<file path="src/rtl/pipe_hazard_ctrl_pkg.sv">
// rtl/pipe_hazard_ctrl_pkg.sv - shared slot type, select encodings and match helper
package pipe_hazard_ctrl_pkg;

  localparam int REG_W = 5;

  localparam logic [1:0] FWD_REGF = 2'd0;
  localparam logic [1:0] FWD_MEM  = 2'd1;
  localparam logic [1:0] FWD_WB   = 2'd2;

  typedef struct packed {
    logic             valid;
    logic [REG_W-1:0] rwd;
    logic             wen;
    logic             is_load;
    logic [REG_W-1:0] rs;
    logic [REG_W-1:0] rt;
    logic             use_rs;
    logic             use_rt;
  } slot_t;

  localparam slot_t SLOT_BUBBLE = '0;

  typedef enum logic {
    ST_RUN   = 1'b0,
    ST_STALL = 1'b1
  } state_e;

  // Register 0 is hardwired, so it can never be the subject of a hazard.
  function automatic logic src_match(logic use_src, logic [REG_W-1:0] src, slot_t s);
    return use_src && (src != '0) && s.valid && s.wen && (s.rwd == src);
  endfunction

  function automatic logic slot_hit(slot_t id, slot_t s);
    return src_match(id.use_rs, id.rs, s) || src_match(id.use_rt, id.rt, s);
  endfunction

endpackage

</file>
<file path="src/rtl/pipe_hazard_ctrl_hz_scoreboard.sv">
// rtl/pipe_hazard_ctrl_hz_scoreboard.sv - EX/MEM/WB destination scoreboard with hazard and forward match
module pipe_hazard_ctrl_hz_scoreboard
  import pipe_hazard_ctrl_pkg::*;
#(
  parameter bit FWD_EN = 1'b1
) (
  input  logic       clk,
  input  logic       rst,
  input  slot_t      id_slot_i,
  input  logic       kill_i,
  output logic       hz_o,
  output logic [1:0] fwd_rs_sel_o,
  output logic [1:0] fwd_rt_sel_o
);

  slot_t ex_q, mem_q, wb_q;
  slot_t ex_d;
  logic  hit_ex, hit_mem, hit_wb;
  logic  sb_unused;

  assign ex_d = kill_i ? SLOT_BUBBLE : id_slot_i;

  always_ff @(posedge clk) begin
    if (rst) begin
      ex_q  <= SLOT_BUBBLE;
      mem_q <= SLOT_BUBBLE;
      wb_q  <= SLOT_BUBBLE;
    end else begin
      ex_q  <= ex_d;
      mem_q <= ex_q;
      wb_q  <= mem_q;
    end
  end

  // A load in MEM is never a forward source; the load-use stall keeps it from arising.
  function automatic logic [1:0] pick_src(logic use_src, logic [REG_W-1:0] src);
    if (src_match(use_src, src, mem_q) && !mem_q.is_load) return FWD_MEM;
    if (src_match(use_src, src, wb_q)) return FWD_WB;
    return FWD_REGF;
  endfunction

  always_comb begin
    hit_ex       = slot_hit(id_slot_i, ex_q);
    hit_mem      = slot_hit(id_slot_i, mem_q);
    hit_wb       = slot_hit(id_slot_i, wb_q);
    hz_o         = 1'b0;
    fwd_rs_sel_o = FWD_REGF;
    fwd_rt_sel_o = FWD_REGF;
    if (FWD_EN) begin
      hz_o         = hit_ex && ex_q.is_load;
      fwd_rs_sel_o = pick_src(ex_q.use_rs, ex_q.rs);
      fwd_rt_sel_o = pick_src(ex_q.use_rt, ex_q.rt);
    end else begin
      hz_o = hit_ex || hit_mem || hit_wb;
    end
  end

  assign sb_unused = ^wb_q;

endmodule

</file>
<file path="src/rtl/pipe_hazard_ctrl.sv">
// rtl/pipe_hazard_ctrl.sv - pipeline hazard scheduler: stall/bubble control, forward selects, stall counter
module pipe_hazard_ctrl
  import pipe_hazard_ctrl_pkg::*;
#(
  parameter bit FWD_EN = 1'b1,
  parameter int CNT_W  = 16
) (
  input  logic             clk,
  input  logic             rst,
  input  logic [4:0]       id_rs,
  input  logic [4:0]       id_rt,
  input  logic             id_use_rs,
  input  logic             id_use_rt,
  input  logic [4:0]       id_rwd,
  input  logic             id_wen,
  input  logic             id_is_load,
  input  logic             flush,
  output logic             stall_if,
  output logic             stall_id,
  output logic             bubble_ex,
  output logic [1:0]       fwd_rs_sel,
  output logic [1:0]       fwd_rt_sel,
  output logic [CNT_W-1:0] stall_cnt
);

  slot_t            id_slot;
  logic             hz_raw, hz;
  logic [1:0]       sb_rs_sel, sb_rt_sel;
  state_e           state_q, state_d;
  logic [CNT_W-1:0] stall_cnt_q, stall_cnt_d;

  assign id_slot = '{valid: 1'b1, rwd: id_rwd, wen: id_wen, is_load: id_is_load,
                     rs: id_rs, rt: id_rt, use_rs: id_use_rs, use_rt: id_use_rt};

  // Flush kills the ID instruction, so there is nothing left to stall for.
  assign hz = hz_raw && !flush && !rst;

  pipe_hazard_ctrl_hz_scoreboard #(
    .FWD_EN(FWD_EN)
  ) u_sb (
    .clk         (clk),
    .rst         (rst),
    .id_slot_i   (id_slot),
    .kill_i      (hz || flush),
    .hz_o        (hz_raw),
    .fwd_rs_sel_o(sb_rs_sel),
    .fwd_rt_sel_o(sb_rt_sel)
  );

  always_comb begin
    state_d = state_q;
    unique case (state_q)
      ST_RUN:   if (hz)  state_d = ST_STALL;
      ST_STALL: if (!hz) state_d = ST_RUN;
      default:           state_d = ST_RUN;
    endcase
    if (flush) state_d = ST_RUN;
  end

  always_comb begin
    stall_cnt_d = stall_cnt_q;
    if (hz && (stall_cnt_q != {CNT_W{1'b1}})) stall_cnt_d = stall_cnt_q + 1'b1;
  end

  always_ff @(posedge clk) begin
    if (rst) begin
      state_q     <= ST_RUN;
      stall_cnt_q <= '0;
    end else begin
      state_q     <= state_d;
      stall_cnt_q <= stall_cnt_d;
    end
  end

  assign stall_if   = hz;
  assign stall_id   = hz;
  assign bubble_ex  = (hz || flush) && !rst;
  assign fwd_rs_sel = rst ? FWD_REGF : sb_rs_sel;
  assign fwd_rt_sel = rst ? FWD_REGF : sb_rt_sel;
  assign stall_cnt  = stall_cnt_q;

endmodule

</file>
<file path="config.mk">
export PLATFORM = asap7
export DESIGN_NAME = pipe_hazard_ctrl
export DESIGN_NICKNAME = d
export VERILOG_FILES = /design/src/rtl/pipe_hazard_ctrl_pkg.sv /design/src/rtl/pipe_hazard_ctrl_hz_scoreboard.sv /design/src/rtl/pipe_hazard_ctrl.sv
export SDC_FILE = /design/constraint.sdc
export NUM_CORES = 1
export LEC_CHECK = 0
export ABC_AREA = 0
export BUFFER_PORTS_ARGS = -buffer_cell BUFx4_ASAP7_75t_R
export CAP_MARGIN = 30
export CORE_ASPECT_RATIO = 1.25
export CORE_MARGIN = 1.5
export CORE_UTILIZATION = 57
export CORNER = TC
export DETAILED_ROUTE_END_ITERATION = 8
export HOLD_SLACK_MARGIN = 3.0
export PLACE_DENSITY = 0.81
export SYNTH_ARGS = -nofsm -noshare
export SYNTH_HDL_FRONTEND = slang
export SYNTH_HIERARCHICAL = 1
export SYNTH_MINIMUM_KEEP_SIZE = 0
export SYNTH_SLANG_ARGS = --single-unit
</file>
<file path="constraint.sdc">
# times in ps, capacitances in fF
create_clock -name clk -period 550 [get_ports clk]
set_clock_uncertainty 10 [all_clocks]
set_input_delay 165 -clock clk [delete_from_list [all_inputs] [get_ports clk]]
set_output_delay 165 -clock clk [all_outputs]
set_load 5 [all_outputs]
</file>
<file path="asap7_excerpts/config.mk">
# Some lines of asap7/config.mk
# A value set with ?= is a default, which the design's own settings replace.
export DONT_USE_CELLS          = *x1p*_ASAP7* *xp*_ASAP7*
export DONT_USE_CELLS          += SDF* ICG*
export IO_PLACER_H             ?= M4
export IO_PLACER_V             ?= M5
export PLACE_DENSITY ?= 0.60
export MIN_ROUTING_LAYER       ?= M2
export MIN_CLK_ROUTING_LAYER   ?= M4
export MAX_ROUTING_LAYER       ?= M7
</file>
<file path="asap7_excerpts/tech.lef">
# Some lines of asap7/lef/asap7_tech_1x_201209.lef
LAYER M2
  TYPE ROUTING ;
  DIRECTION HORIZONTAL ;
  WIDTH 0.018 ;
  PITCH 0.045 0.036 ;
END M2
LAYER M3
  TYPE ROUTING ;
  DIRECTION VERTICAL ;
  PITCH 0.036 ;
  WIDTH 0.018 ;
END M3
LAYER M4
  TYPE ROUTING ;
  DIRECTION HORIZONTAL ;
  PITCH 0.048 ;
  WIDTH 0.024 ;
END M4
LAYER M5
  TYPE ROUTING ;
  DIRECTION VERTICAL ;
  PITCH 0.048 ;
  WIDTH 0.024 ;
END M5
LAYER M6
  TYPE ROUTING ;
  DIRECTION HORIZONTAL ;
  PITCH 0.064 ;
  WIDTH 0.032 ;
END M6
LAYER M7
  TYPE ROUTING ;
  DIRECTION VERTICAL ;
  PITCH 0.064 ;
  WIDTH 0.032 ;
  TYPE ROUTING ;
  DIRECTION VERTICAL ;
END M7
# Some lines of asap7/lef/asap7sc7p5t_28_R_1x_220121a.lef
SITE asap7sc7p5t
  CLASS CORE ;
  SIZE 0.054 BY 0.270 ;
END asap7sc7p5t
</file>
<file path="asap7_excerpts/setRC.tcl">
# Some lines of asap7/setRC.tcl
# kohm/um and fF/um, for estimates until the routed wires are extracted.
set_layer_rc -layer M2 -resistance 4.62311E-02 -capacitance 1.84542E-01
set_layer_rc -layer M3 -resistance 3.63251E-02 -capacitance 1.53955E-01
set_layer_rc -layer M4 -resistance 2.03083E-02 -capacitance 1.89434E-01
set_layer_rc -layer M5 -resistance 1.93005E-02 -capacitance 1.71593E-01
set_layer_rc -layer M6 -resistance 1.18619E-02 -capacitance 1.76146E-01
set_layer_rc -layer M7 -resistance 1.25311E-02 -capacitance 1.47030E-01
set_wire_rc -signal -resistance 3.23151E-02 -capacitance 1.73323E-01
set_wire_rc -clock -resistance 5.13971E-02 -capacitance 1.44549E-01
</file>
<file path="asap7_excerpts/cells.lib">
/* An excerpt, not the whole library; the values are those that the flow read. It holds, for a
   selection of cell families, the type with the most instances after synthesis. Some cells of the
   worst setup path after layout are included. Some of that path's arcs have their delay table, with
   only the index points near the path's slews and loads. Where several tables fit an arc's edges,
   the slowest sets its delay; tables that set no delay on this path are left out. The other tables
   are samples, cut to their first index points. Units and nominal conditions, the same in each
   file, are given once. Other cells, attributes and tables are omitted. */
/* asap7/lib/NLDM/asap7sc7p5t_AO_RVT_TT_nldm_211120.lib.gz */
library (asap7sc7p5t_AO_RVT_TT_nldm_211120) {
  delay_model : table_lookup;
  capacitive_load_unit (1,ff);
  leakage_power_unit : "1pW";
  time_unit : "1ps";
  voltage_unit : "1V";
  input_threshold_pct_fall : 50;
  input_threshold_pct_rise : 50;
  nom_temperature : 25;
  nom_voltage : 0.7;
  output_threshold_pct_fall : 50;
  output_threshold_pct_rise : 50;
  slew_lower_threshold_pct_fall : 10;
  slew_lower_threshold_pct_rise : 10;
  slew_upper_threshold_pct_fall : 90;
  slew_upper_threshold_pct_rise : 90;
  operating_conditions (PVT_0P7V_25C) {
    process : 1;
    temperature : 25;
    voltage : 0.7;
  }
  lu_table_template (delay_template_7x7_x1) {
    variable_1 : input_net_transition;
    variable_2 : total_output_net_capacitance;
  }
  cell (AO21x1_ASAP7_75t_R) {
    area : 0.08748;
    pin (Y) {
      direction : output;
      function : "(A1 * A2) + (B)";
      max_capacitance : 46.08;
      timing () {
        related_pin : "A2";
        timing_sense : positive_unate;
        timing_type : combinational;
        cell_rise (delay_template_7x7_x1) {
          index_1 ("20, 40, 80");
          index_2 ("0.72, 1.44");
          values ( \
            "21.2231, 24.5057", \
            "25.2341, 28.6033", \
            "30.7877, 34.2057" \
          );
        }
      }
    }
    pin (A1) {
      direction : input;
      capacitance : 0.556025;
      rise_capacitance : 0.556025;
      fall_capacitance : 0.547479;
    }
    pin (A2) {
      direction : input;
      capacitance : 0.57002;
      rise_capacitance : 0.57002;
      fall_capacitance : 0.56961;
    }
    pin (B) {
      direction : input;
      capacitance : 0.570737;
      rise_capacitance : 0.56451;
      fall_capacitance : 0.570737;
    }
  }
}
/* asap7/lib/NLDM/asap7sc7p5t_INVBUF_RVT_TT_nldm_220122.lib.gz */
library (asap7sc7p5t_INVBUF_RVT_TT_nldm_211120) {
  lu_table_template (delay_template_7x7_x1) {
    variable_1 : input_net_transition;
    variable_2 : total_output_net_capacitance;
  }
  cell (BUFx6f_ASAP7_75t_R) {
    area : 0.1458;
    pin (Y) {
      direction : output;
      function : "A";
      max_capacitance : 184.32;
      timing () {
        related_pin : "A";
        timing_sense : positive_unate;
        timing_type : combinational;
        cell_rise (delay_template_7x7_x1) {
          index_1 ("5, 10, 20");
          index_2 ("2.88, 5.76");
          values ( \
            "14.6889, 17.1104", \
            "16.4199, 18.8364", \
            "19.7255, 22.1322" \
          );
        }
      }
    }
    pin (A) {
      direction : input;
      capacitance : 1.20287;
      rise_capacitance : 1.20169;
      fall_capacitance : 1.20287;
    }
  }
  cell (INVx1_ASAP7_75t_R) {
    area : 0.04374;
    leakage_power () {
      value : 51.1588;
    }
    pin (Y) {
      direction : output;
      function : "!A";
      max_capacitance : 46.08;
    }
    pin (A) {
      direction : input;
      capacitance : 0.619928;
      rise_capacitance : 0.619928;
      fall_capacitance : 0.619647;
    }
  }
}
/* asap7/lib/NLDM/asap7sc7p5t_SEQ_RVT_TT_nldm_220123.lib */
library (asap7sc7p5t_SEQ_RVT_TT_nldm_220123) {
  power_lut_template (passive_power_template_7x1) {
    variable_1 : input_transition_time;
  }
  cell (DFFHQNx1_ASAP7_75t_R) {
    area : 0.2916;
    leakage_power () {
      value : 229.737;
    }
    pin (QN) {
      direction : output;
      function : "IQN";
      max_capacitance : 46.08;
    }
    pin (CLK) {
      direction : input;
      capacitance : 0.474736;
      rise_capacitance : 0.474467;
      fall_capacitance : 0.474736;
      internal_power () {
        when : "(!D * !QN)";
        fall_power (passive_power_template_7x1) {
          index_1 ("5, 10");
          values ( \
            "0.573837, 0.570405" \
          );
        }
      }
    }
    pin (D) {
      direction : input;
      capacitance : 0.558822;
      rise_capacitance : 0.558822;
      fall_capacitance : 0.555706;
    }
    ff (IQN,IQNN) {
      clocked_on : "CLK";
      next_state : "!D";
    }
  }
}
/* asap7/lib/NLDM/asap7sc7p5t_SIMPLE_RVT_TT_nldm_211120.lib.gz */
library (asap7sc7p5t_SIMPLE_RVT_TT_nldm_211120) {
  lu_table_template (delay_template_7x7_x1) {
    variable_1 : input_net_transition;
    variable_2 : total_output_net_capacitance;
  }
  power_lut_template (power_template_7x7_x1) {
    variable_1 : input_transition_time;
    variable_2 : total_output_net_capacitance;
  }
  cell (AND2x2_ASAP7_75t_R) {
    area : 0.08748;
    leakage_power () {
      value : 149.786;
    }
    pin (Y) {
      direction : output;
      function : "(A * B)";
      max_capacitance : 92.16;
    }
    pin (A) {
      direction : input;
      capacitance : 0.483326;
      rise_capacitance : 0.483326;
      fall_capacitance : 0.470103;
    }
    pin (B) {
      direction : input;
      capacitance : 0.526322;
      rise_capacitance : 0.526025;
      fall_capacitance : 0.526322;
    }
  }
  cell (AND3x1_ASAP7_75t_R) {
    area : 0.08748;
    pin (Y) {
      direction : output;
      function : "(A * B * C)";
      max_capacitance : 46.08;
      timing () {
        related_pin : "A";
        timing_sense : positive_unate;
        timing_type : combinational;
        cell_rise (delay_template_7x7_x1) {
          index_1 ("10, 20");
          index_2 ("0.72, 1.44, 2.88");
          values ( \
            "23.199, 27.0287, 33.423", \
            "26.0651, 29.7847, 36.242" \
          );
        }
      }
    }
    pin (A) {
      direction : input;
      capacitance : 0.589755;
      rise_capacitance : 0.589102;
      fall_capacitance : 0.589755;
    }
    pin (B) {
      direction : input;
      capacitance : 0.553015;
      rise_capacitance : 0.553015;
      fall_capacitance : 0.541101;
    }
    pin (C) {
      direction : input;
      capacitance : 0.55229;
      rise_capacitance : 0.55229;
      fall_capacitance : 0.539277;
    }
  }
  cell (AND4x1_ASAP7_75t_R) {
    area : 0.10206;
    pin (Y) {
      direction : output;
      function : "(A * B * C * D)";
      max_capacitance : 46.08;
      timing () {
        related_pin : "C";
        timing_sense : positive_unate;
        timing_type : combinational;
        cell_rise (delay_template_7x7_x1) {
          index_1 ("10, 20, 40");
          index_2 ("0.72, 1.44");
          values ( \
            "30.149, 34.2981", \
            "31.9729, 36.1195", \
            "35.315, 39.5005" \
          );
        }
      }
    }
    pin (A) {
      direction : input;
      capacitance : 0.59462;
      rise_capacitance : 0.593463;
      fall_capacitance : 0.59462;
    }
    pin (B) {
      direction : input;
      capacitance : 0.552521;
      rise_capacitance : 0.552521;
      fall_capacitance : 0.541169;
    }
    pin (C) {
      direction : input;
      capacitance : 0.549304;
      rise_capacitance : 0.549304;
      fall_capacitance : 0.53609;
    }
    pin (D) {
      direction : input;
      capacitance : 0.567779;
      rise_capacitance : 0.567779;
      fall_capacitance : 0.554802;
    }
  }
  cell (NOR2x1_ASAP7_75t_R) {
    area : 0.08748;
    leakage_power () {
      value : 82.0628;
    }
    pin (Y) {
      direction : output;
      function : "(!A * !B)";
      max_capacitance : 46.08;
    }
    pin (A) {
      direction : input;
      capacitance : 1.00136;
      rise_capacitance : 0.963743;
      fall_capacitance : 1.00136;
    }
    pin (B) {
      direction : input;
      capacitance : 1.01718;
      rise_capacitance : 1.01718;
      fall_capacitance : 1.01471;
    }
  }
  cell (XOR2x2_ASAP7_75t_R) {
    area : 0.16038;
    leakage_power () {
      value : 239.295;
    }
    pin (Y) {
      direction : output;
      function : "(A * !B) + (!A * B)";
      max_capacitance : 92.16;
      timing () {
        related_pin : "A";
        timing_sense : negative_unate;
        timing_type : combinational;
        when : "B";
        cell_rise (delay_template_7x7_x1) {
          index_1 ("5, 10, 20");
          index_2 ("1.44, 2.88");
          values ( \
            "32.1664, 35.9781", \
            "33.7981, 37.603", \
            "37.0541, 40.8184" \
          );
        }
      }
      internal_power () {
        related_pin : "B";
        when : "!A";
        rise_power (power_template_7x7_x1) {
          index_1 ("5, 10");
          index_2 ("1.44, 2.88");
          values ( \
            "0.198059, 0.204253", \
            "0.195256, 0.201792" \
          );
        }
      }
    }
    pin (A) {
      direction : input;
      capacitance : 0.920837;
      rise_capacitance : 0.839147;
      fall_capacitance : 0.920837;
    }
    pin (B) {
      direction : input;
      capacitance : 0.972031;
      rise_capacitance : 0.972031;
      fall_capacitance : 0.964337;
    }
  }
}
</file>
# == Cells and area after synthesis, for the excerpt's cell types ==
# synth_cells_by_type
lib_cell,n,total_area_um2
DFFHQNx1,51,14.872
AND2x2,29,2.537
INVx1,26,1.137
NOR2x1,25,2.187
XOR2x2,16,2.566
AND3x1,10,0.875
AO21x1,9,0.787
AND4x1,5,0.510
BUFx6f,1,0.146
other types (22),78,9.579
all cells,250,35.196

# == Cell delays on the worst setup path of the routed design ==
# Loads are pin plus wire capacitance. Wire resistance can move a delay away from a plain table lookup.
# layout_launch
kind,input port to output port
input_arrival_ps,165.0
# layout_path_arcs
lib_cell,pins,edges,wire_delay_in_ps,input_slew_ps,fanout,load_cap_fF,arc_delay_ps,t_out_ps
BUFx4f,A -> Y,fall -> fall,0.1,0.3,3,2.19,15.1,180.2
XOR2x2,A -> Y,fall -> rise,0.2,8.3,1,0.86,31.7,212.1
AND4x1,C -> Y,rise -> rise,0.1,10.5,1,0.73,30.3,242.4
AND3x1,A -> Y,rise -> rise,0.1,14.5,1,0.57,23.7,266.2
AO32x1,B2 -> Y,rise -> rise,0.1,11.6,2,1.64,29.0,295.2
AO21x1,A2 -> Y,rise -> rise,0.3,21.6,2,1.38,24.5,320.0
AND2x2,B -> Y,rise -> rise,0.1,16.8,1,1.32,22.8,342.9
BUFx6f,A -> Y,rise -> rise,0.2,11.4,1,5.26,18.5,361.6
# layout_path_end
arrival_time_ps,362.4
required_time_ps,375.0
setup_slack_ps,12.6

==> flow_summary.json <==
{
  "relSlewSlack_pct": 61.3,
  "hold_buffers": 0,
  "p_seq_share_pct": 60.4,
  "worst_pin_slew_ps": 124,
  "min-delay-start": "u_sb/mem_q[19]",
  "max_freq_mhz": 1860,
  "drt-total-wl_um": 581,
  "peakVddDrop_v": 0.00141,
  "vias": 2259,
  "min_path_type": "reg -> reg",
  "detail-route-antenna-nets": 0,
  "die_w_um": 10.0,
  "die_area_um2": 118,
  "grt_pass1_vias": 2202,
  "grt_max_degree": 21,
  "finalHoldViolations": 0,
  "cts_tree": "done",
  "hold_depth": 1,
  "core_area_um2": 60.2,
  "setup.worst_path.end_class": "output pin",
  "synth_cells": 250,
  "synth_top_cell_by_area": "DFFHQNx1",
  "reg2reg_depth": 11,
  "place.port_buffers": 44,
  "reg2reg_setup_slack_ps": 131,
  "synth_area_leaders": "DFFHQNx1, XOR2x2, AND2x2",
  "synthArstFlopShare_pct": 0,
  "wl_per_cell_um": 1.60,
  "r2r-start": "u_sb/ex_q[18]",
  "cts.sinks": 51,
  "wl_m4_um": 40,
  "slew_viol_final": 0,
  "placed_cell_area_um2": 41.5,
  "yosysSeqAreaShare_pct": 42.3,
  "start_kind": "input pin",
  "drt-m2-wl_um": 220,
  "worstSetupPathType": "in -> out",
  "tns_ps": 0,
  "post-synth-top-count-cell": "DFFHQNx1",
  "status": "finished clean",
  "finalPower_w": 0.000188,
  "gp_congestion": 0.549,
  "min_to": "u_sb/wb_q[19]",
  "start_util_pct": 58.5,
  "clk_latency_ps": 57,
  "p_leak_nw": 39.6,
  "grt.overflow.total": 0,
  "syn-num-nets": 272,
  "cts_buffer_depth": 2,
  "die_h_um": 11.8,
  "cts_inserted_buffers": 5,
  "yosysTopAreaCellShare_pct": 42.3,
  "row_count": 32,
  "p_sw_share_pct": 24.0,
  "finalSetupViolations": 0,
  "p_sw_w": 0.0000452,
  "synth_common_cells": "DFFHQNx1, AND2x2, INVx1",
  "hold_ws_ps": 37.6,
  "nets": 321,
  "io_pins": 45,
  "period_minus_slack_ps": 537,
  "drt_iter0_markers": 30,
  "p_clk_share_pct": 28.7,
  "fin_area_um2": 42.5,
  "power_frac_comb_pct": 10.9,
  "drive_gt1_share_pct": 42.3,
  "dr.pass1.iters": 2,
  "ys_seq_elements": 51,
  "drc": 0,
  "place_hpwl_um": 480,
  "cap_violations": 0,
  "n_antenna_cell": 0,
  "clkTransAtPathRegs_ps": 46,
  "worstPathRequired_ps": 375,
  "cp_max_fo": 3,
  "synth_flop_cell": "DFFHQNx1",
  "rr_endpoint": "stall_cnt[10]",
  "intPower_w": 0.000143,
  "finalCritPeriodShare_pct": 97.7,
  "yosysUniqueCellTypes": 31,
  "syn_area_um2": 35.2,
  "avgSynthCellArea_um2": 0.141,
  "grt_usage_pct": 6.26,
  "via_per_inst": 6.21,
  "grt_setup_unrepaired": "no",
  "powerDensity_nw_per_um2": 4430,
  "cts_root_buf": "BUFx2",
  "post-route-util_pct": 70.6,
  "syn2layout_area_growth_pct": 20.7,
  "cp_data_arrival_time_ps": 362,
  "yosysWarnings": 33,
  "wl_m3_um": 296,
  "h-tree-depth": 2,
  "grt_pass1_wl_um": 954
}
[kinds of logic after synthesis]
family,Yosys count,synth area share (%)
xor gates and xnor gates,28,12.8
DFF,51,42.3
and+or+nand+nor,104,28.5
buffers and inverters,35,5.34
AOI/OAI and AO/OA,31,11.0
other,1,0.124
[layer usage]
metal  global-route usage [%]  share of wire [%]
M7                          0                  0
M5                       2.27                4.0
M6                          0                  0
M4                       2.27                6.9
M2                       12.3                 38
M3                       13.5                 51
[layout by cell type (no fill, tap or decap), types with 6 or more instances in the layout]
cell type,Yosys,routed
DFFHQNx1,51,51
BUFx4,0,36
AND2x2,29,28
INVx1,26,26
NOR2x1,25,25
XOR2x2,16,16
OR4x1,13,13
XNOR2x2,11,11
AND3x1,10,10
AO21x1,9,9
OA211x2,6,6
BUFx3,1,6
[worst max path at each step]
| stage | from | endpoint | slack, ps |
|---|---|---|---|
| after floorplan | id_rs[2] | stall_if | 16 |
| after global placement | id_rt[2] | stall_id | -5 |
| after detailed placement | id_rt[2] | stall_id | -8 |
| after CTS | id_rt[2] | bubble_ex | 1 |
| after global routing | id_rt[4] | bubble_ex | 3 |
| final | id_rt[1] | bubble_ex | 13 |
[critical path, stage by stage]
cell and delay, ps:
BUFx4f 15, XOR2x2 32, AND4x1 30, AND3x1 24
AO32x1 29, AO21x1 25, AND2x2 23, BUFx6f 19
[registers in the layout, summed over array words and instances (netlist names)]
name / cells
u_sb/ex_q: 20
stall_cnt: 16
u_sb/mem_q: 8
u_sb/wb_q: 7
[stage by stage]
stage / std cells / setup slack [ps]
floorplan: 250 / 16.4
global route: 364 / 3.00
detailed placement: 356 / -8.05
global placement: 356 / -4.81
finish: 364 / 12.6
CTS: 364 / 1.28
[layout make-up]
type | instances | area (um^2)
Sequential cell | 51 | 14.9
Tie cell | 1 | 0.0437
Tap cell | 64 | 1.87
Fill cell | 320 | 17.7
Timing Repair Buffer | 51 | 5.37
Inverter | 26 | 1.14
Clock inverter | 2 | 0.175
Clock buffer | 6 | 0.569
Multi-Input combinational cell | 163 | 18.5
[power by group through the flow]
stage / sequential [W] / combinational (W) / clock, W
after floorplan: 0.000118 / 0.0000144 / 0
after global placement: 0.000119 / 0.0000202 / 0
after detailed placement: 0.000119 / 0.0000204 / 0
after CTS: 0.000114 / 0.0000206 / 0.0000543
after global routing: 0.000114 / 0.0000214 / 0.0000575
final: 0.000114 / 0.0000206 / 0.0000540
[repair_timing]
action                                  4_1_cts  5_1_grt
setup buffers                                 0        0
resized for setup                             7        5
endpoints found under the setup margin        3        3
hold endpoints to repair                      0        0
pin swaps                                     2       10
Power figures use the tool's default switching activity.
